### config.mk
export PLATFORM = asap7
export DESIGN_NAME = fractional_add_flat
export DESIGN_NICKNAME = d
export VERILOG_FILES = /design/src/rtl/fractional_add_pkg.sv /design/src/rtl/fractional_add_if.sv /design/src/rtl/fractional_add_sat_adder.sv /design/src/rtl/fractional_add.sv /design/src/flat_wrapper.sv
export SDC_FILE = /design/constraint.sdc
export NUM_CORES = 1
export LEC_CHECK = 0
export BUFFER_PORTS_ARGS = -buffer_cell BUFx2_ASAP7_75t_R
export CAP_MARGIN = 20
export CORE_UTILIZATION = 46
export CORNER = WC
export CTS_CLUSTER_DIAMETER = 5
export DETAILED_ROUTE_END_ITERATION = 10
export GPL_ROUTABILITY_DRIVEN = 0
export HOLD_SLACK_MARGIN = 3.0
export PLACE_DENSITY_LB_ADDON = 0.3
export SYNTH_ARGS = -nofsm -noshare
export SYNTH_HDL_FRONTEND = slang
export SYNTH_HIERARCHICAL = 1
export SYNTH_MINIMUM_KEEP_SIZE = 0
export SYNTH_SLANG_ARGS = --single-unit
### constraint.sdc
# times in ps, capacitances in fF
create_clock -name clk -period 444 [get_ports clk]
set_input_delay 22.2 -clock clk [delete_from_list [all_inputs] [get_ports clk]]
set_output_delay 22.2 -clock clk [all_outputs]
set_load 0.5 [all_outputs]
### src/rtl/fractional_add_pkg.sv
// Shared fixed-point definitions for the fractional adder slice.
// Contents:
//   DEFAULT_DATA_WIDTH - full fixed-point word width (Q7.8)
//   FRAC_W             - fractional width, half of the word
//   FRAC_MAX           - all-ones fraction, the saturation value
//   frac_t             - fractional operand type at the default width
package fixed_point_pkg;

  localparam int DEFAULT_DATA_WIDTH = 16;
  localparam int FRAC_W = DEFAULT_DATA_WIDTH / 2;
  localparam logic [FRAC_W-1:0] FRAC_MAX = '1;

  typedef logic [FRAC_W-1:0] frac_t;

endpackage

### src/rtl/fractional_add_if.sv
// Operand/result bundle for fractional_add.
// Handshake: the master holds A/B stable with in_valid = 1 for every cycle
// it wants an addition; each such rising clk edge yields exactly one
// result, presented one cycle later with out_valid = 1 for one cycle.
// There is no ready: the slave accepts every cycle.
//   master: drives in_valid, A, B; observes Out, C, Z, out_valid
//   slave : observes in_valid, A, B; drives Out, C, Z, out_valid
interface fractional_add_if #(
  parameter int DATA_WIDTH = 16
);
  localparam int F = DATA_WIDTH / 2;

  logic         in_valid;
  logic [F-1:0] A;
  logic [F-1:0] B;
  logic [F-1:0] Out;
  logic         C;
  logic         Z;
  logic         out_valid;

  modport master (output in_valid, A, B, input Out, C, Z, out_valid);
  modport slave  (input in_valid, A, B, output Out, C, Z, out_valid);

endinterface

### src/rtl/fractional_add_sat_adder.sv
// frac_sat_adder: combinational unsigned fraction adder.
// Ports:
//   a, b  - unsigned fractions (LSB weight 2^-FRAC_W)
//   sum   - result, clamped to all-ones on carry when SATURATE != 0,
//           otherwise wrapped modulo 2^FRAC_W
//   carry - true sum >= 1.0, reported in both modes
module frac_sat_adder #(
  parameter int FRAC_W   = 8,
  parameter int SATURATE = 1
) (
  input  logic [FRAC_W-1:0] a,
  input  logic [FRAC_W-1:0] b,
  output logic [FRAC_W-1:0] sum,
  output logic              carry
);

  logic [FRAC_W:0] raw;

  always_comb begin
    raw   = {1'b0, a} + {1'b0, b};
    carry = raw[FRAC_W];
    if ((SATURATE != 0) && raw[FRAC_W]) begin
      sum = '1;
    end else begin
      sum = raw[FRAC_W-1:0];
    end
  end

endmodule

### src/rtl/fractional_add.sv
// fractional_add: registered saturating/wrapping adder for the fractional
// halves of two fixed-point words, one cycle of latency.
// Ports:
//   clk   - rising-edge clock
//   rst_n - asynchronous active-low reset
//   bus   - slave side of fractional_add_if (in_valid, A, B in;
//           Out, C, Z, out_valid out)
// Out/C/Z hold their last value on cycles without in_valid; out_valid
// is in_valid delayed by one cycle.
module fractional_add
  import fixed_point_pkg::*;
#(
  parameter int DATA_WIDTH = DEFAULT_DATA_WIDTH,
  parameter int SATURATE   = 1
) (
  input  logic clk,
  input  logic rst_n,
  fractional_add_if.slave bus
);

  localparam int F = DATA_WIDTH / 2;

  logic [F-1:0] sum;
  logic         carry;

  frac_sat_adder #(
    .FRAC_W   (F),
    .SATURATE (SATURATE)
  ) u_adder (
    .a     (bus.A),
    .b     (bus.B),
    .sum   (sum),
    .carry (carry)
  );

  always_ff @(posedge clk or negedge rst_n) begin
    if (!rst_n) begin
      bus.Out       <= '0;
      bus.C         <= 1'b0;
      bus.Z         <= 1'b1;
      bus.out_valid <= 1'b0;
    end else begin
      bus.out_valid <= bus.in_valid;
      if (bus.in_valid) begin
        bus.Out <= sum;
        bus.C   <= carry;
        // Zero flag follows the post-saturation value.
        bus.Z   <= (sum == '0);
      end
    end
  end

endmodule

### src/flat_wrapper.sv
// flat-port wrapper written by rule: the top's interface ports become plain ports
module fractional_add_flat import fixed_point_pkg::*;
#(
  parameter int DATA_WIDTH = DEFAULT_DATA_WIDTH,
  parameter int SATURATE   = 1
)
  (clk, rst_n, bus_in_valid, bus_A, bus_B, bus_Out, bus_C, bus_Z, bus_out_valid);
  fractional_add_if #(.DATA_WIDTH(DATA_WIDTH)) bus_i ();
  input  logic clk;
  input  logic rst_n;
  input wire logic [$bits(bus_i.in_valid)-1:0] bus_in_valid;
  input wire logic [$bits(bus_i.A)-1:0] bus_A;
  input wire logic [$bits(bus_i.B)-1:0] bus_B;
  output wire logic [$bits(bus_i.Out)-1:0] bus_Out;
  output wire logic [$bits(bus_i.C)-1:0] bus_C;
  output wire logic [$bits(bus_i.Z)-1:0] bus_Z;
  output wire logic [$bits(bus_i.out_valid)-1:0] bus_out_valid;
  assign bus_i.in_valid = bus_in_valid;
  assign bus_i.A = bus_A;
  assign bus_i.B = bus_B;
  assign bus_Out = bus_i.Out;
  assign bus_C = bus_i.C;
  assign bus_Z = bus_i.Z;
  assign bus_out_valid = bus_i.out_valid;
  fractional_add #(.DATA_WIDTH(DATA_WIDTH), .SATURATE(SATURATE)) u_core (.clk(clk), .rst_n(rst_n), .bus(bus_i));
endmodule
==> results.md <==
* Status: completed
* Post-synthesis sequential area ratio at 33.6%
* Top cells by count, synth: 13 x INVx1, 11 x AND2x2, 11 x DFFASRHQNx1
* CP Max Fanout at 3
* Htree depth at 1
* RSZ-0062 raised after global routing: false
* Worst Path Arrival at 459 ps
* Startpoint type of the worst setup path: input pin
* Routed M3 length at 110 um
* Peak VDD IR at 2.13 mV
* Vias at 959
* Hold Path Class: input pin to flop
* Layout Nets at 167
* Vias in the first global route at 983
* Most common cell in the netlist: INVx1
* Power density cells at 4050 nW/um2
* Cells after Synth at 94
* Core area at 24.9 um2
* Hold Vio Cnt, Final at 0
* Routed WL at 218 um
* Cell Area, Synth at 12.4 um2
* Final Core Density at 67.8%
* Period utilization at 97.4%
* Max-slew violation count at 0
* Detail Route Antenna Nets at 0
* CP Data Required Time at 471 ps
* Worst setup EP type: flop
* DRT iter0 DRCs at 48
* CTS tree: built
* Min Tclk post-route at 432 ps
* Clk slew on worst S/H paths at 31 ps
* Overflow after GRT at 0
* Clock skew at 0 ps
* Synth area leaders: DFFASRHQNx1 34%, AND2x2 7.7%, AO21x1 7.0%
* Worst slew pin tran at 74.0 ps
* Die H at 7.20 um
* P&R area growth vs syn at 36.2%
* Detailed Place HPWL at 188 um
* MaxCap Viol Count at 0
* Cell accounting for the most synthesized area: DFFASRHQNx1
* Fill cells at 163
* Tot Pwr at 0.0000684 W
* Crit Path Category: input pin to flop
* Area of the multi-input gates at 7.28 um2
* Yosys top cell area share at 33.6%
* Initial cell density of the core at 49.8%
* Drt first pass iters at 2
* Post-synth top flop: DFFASRHQNx1
* # rows at 18
* Routed length on M4 at 25 um
* Leakage power at 156 nW
* Skew-Pair Late Insertion Delay at 57 ps
* GR Util All Layers at 5.82%
* #FFs+latches synth at 11
* Slew Limit Headroom at 76.9%
* Reg area at 4.17 um2
* M2 WL at 72 um
* Largest net degree at the start of global routing at 12
* IO Pins at 30
* PortBufs at 29
* Wire length of the first global-routing pass at 392 um
* Synthesized area per cell at 0.132 um2
* Root Buffer: BUFx2
* Clk sink count at 11
* Max Clock Freq at 2310 MHz
* Max Root-Sink Buffers at 2
* Yosys cell types at 24
* Diodes inserted at 0
* DR vias/cell at 5.27
* YS warnings at 34
* Number of remaining DRC errors at 0
* Avg WL per Cell at 1.20 um
* Share of cells above drive strength 1 at 59.6%
* Num CTS Buffers at 3
* Die Width at 7.20 um
* Asr flop ratio synth at 100%
* # setup viols final at 0
* Die ar. at 51.8 um2
-- power by group --
group	internal, W	leakage [nW]	total, W	switching (W)
clock	0.00000709	3.77	0.0000143	0.00000719
combinational	0.0000184	125	0.0000306	0.0000121
sequential	0.0000225	27.4	0.0000235	0.000000947
-- sequential cells by signal (all words and copies together), names as in the netlist --
signal	cells
u_core/bus.Out	8
u_core/bus.Z	1
u_core/bus.out_valid	1
u_core/bus.C	1
-- worst paths after layout --
kind | startpoint | to | slack (ps) | cells after the start
max | bus_A[0] | u_core/bus.Z | 12 | 12
min | bus_in_valid | u_core/bus.out_valid | 6 | 2
max reg2reg | u_core/bus.Out[5] | u_core/bus.Out[5] | 258 | 2
min reg2reg | u_core/bus.Z | u_core/bus.Z | 85 | 1
max in group asynchronous | rst_n | u_core/bus.Z | 386 | 3
min in group asynchronous | rst_n | u_core/bus.Out[4] | 9 | 3
-- routing by layer --
layer,part of all wire [%],vias to the layer above,track usage [%]
M4,11,13,2.21
M3,50,48,12.4
M1,-,399,-
M2,33,499,10.7
M5,4.6,0,3.02
M6,0,0,0
M7,0,-,0
-- placed cells by master, fill, tap and decap left out --
cell type     n
AND2x2       11
AND3x1        1
AO21x1        9
AO21x2        2
AO221x1       2
AO22x1        3
BUFx2        44
BUFx3         1
DFFASRHQNx1  11
FAx1          1
INVx1        12
INVx2         2
MAJx2         5
NAND2x1       2
NAND2x2       1
OA21x2        2
OA22x2        1
OAI21x1       1
OR2x2         8
OR3x1         2
OR4x1         3
OR5x1         1
TIEHIx1      11
XNOR2x2       5
XOR2x2        5
-- timing repair --
item	4_1_cts	5_1_grt
setup buffers	0	0
hold buffers	3	0
setup endpoints to repair	0	1
resized for setup	0	1
hold endpoints to repair	13	0
-- through the flow --
step	setup slack (ps)	cells	TNS (ps)	cell area [um2]	hold slack, ps
3_5_place_dp	-62.5	175	-62.5	16.4	32.1
3_3_place_gp	-51.0	175	-51.0	16.4	31.5
6_report	11.7	182	0	16.9	6.10
5_1_grt	0.476	182	0	16.9	3.60
4_1_cts	4.10	182	0	16.9	5.10
2_1_floorplan	-18.9	104	-18.9	12.9	-20.6
-- area by class of cell --
class                   count  area share (%)
repair buffers             41            17.8
inverters                  14            3.79
multi-input cells          65            43.0
clock buffers               4            1.72
flip-flops and latches     11            24.7
tie cells                  11            2.84
well taps                  36            6.21
-- logic make-up (layout without fill, tap and decap cells) --
kind of cell               Yosys count  after routing  synth area share [%]
AOI/OAI and AO/OA                   20             20                  17.1
xor gates and xnor gates            10             10                  12.9
adders and majority gates            6              6                  6.92
buffers and inverters               17             59                  8.10
DFF                                 11             11                  33.6
other                                1             11                 0.352
and+or+nand+nor                     29             29                  21.0
-- critical path, cell delays in order --
cell and delay, ps:
BUFx2 30, NAND2x2 24, FAx1 32, MAJx2 47, MAJx2 41, AO21x1 36
BUFx3 29, XOR2x2 38, OR2x2 36, OR3x1 44, OR4x1 64, OAI21x1 15
Power figures use the tool's default switching activity.
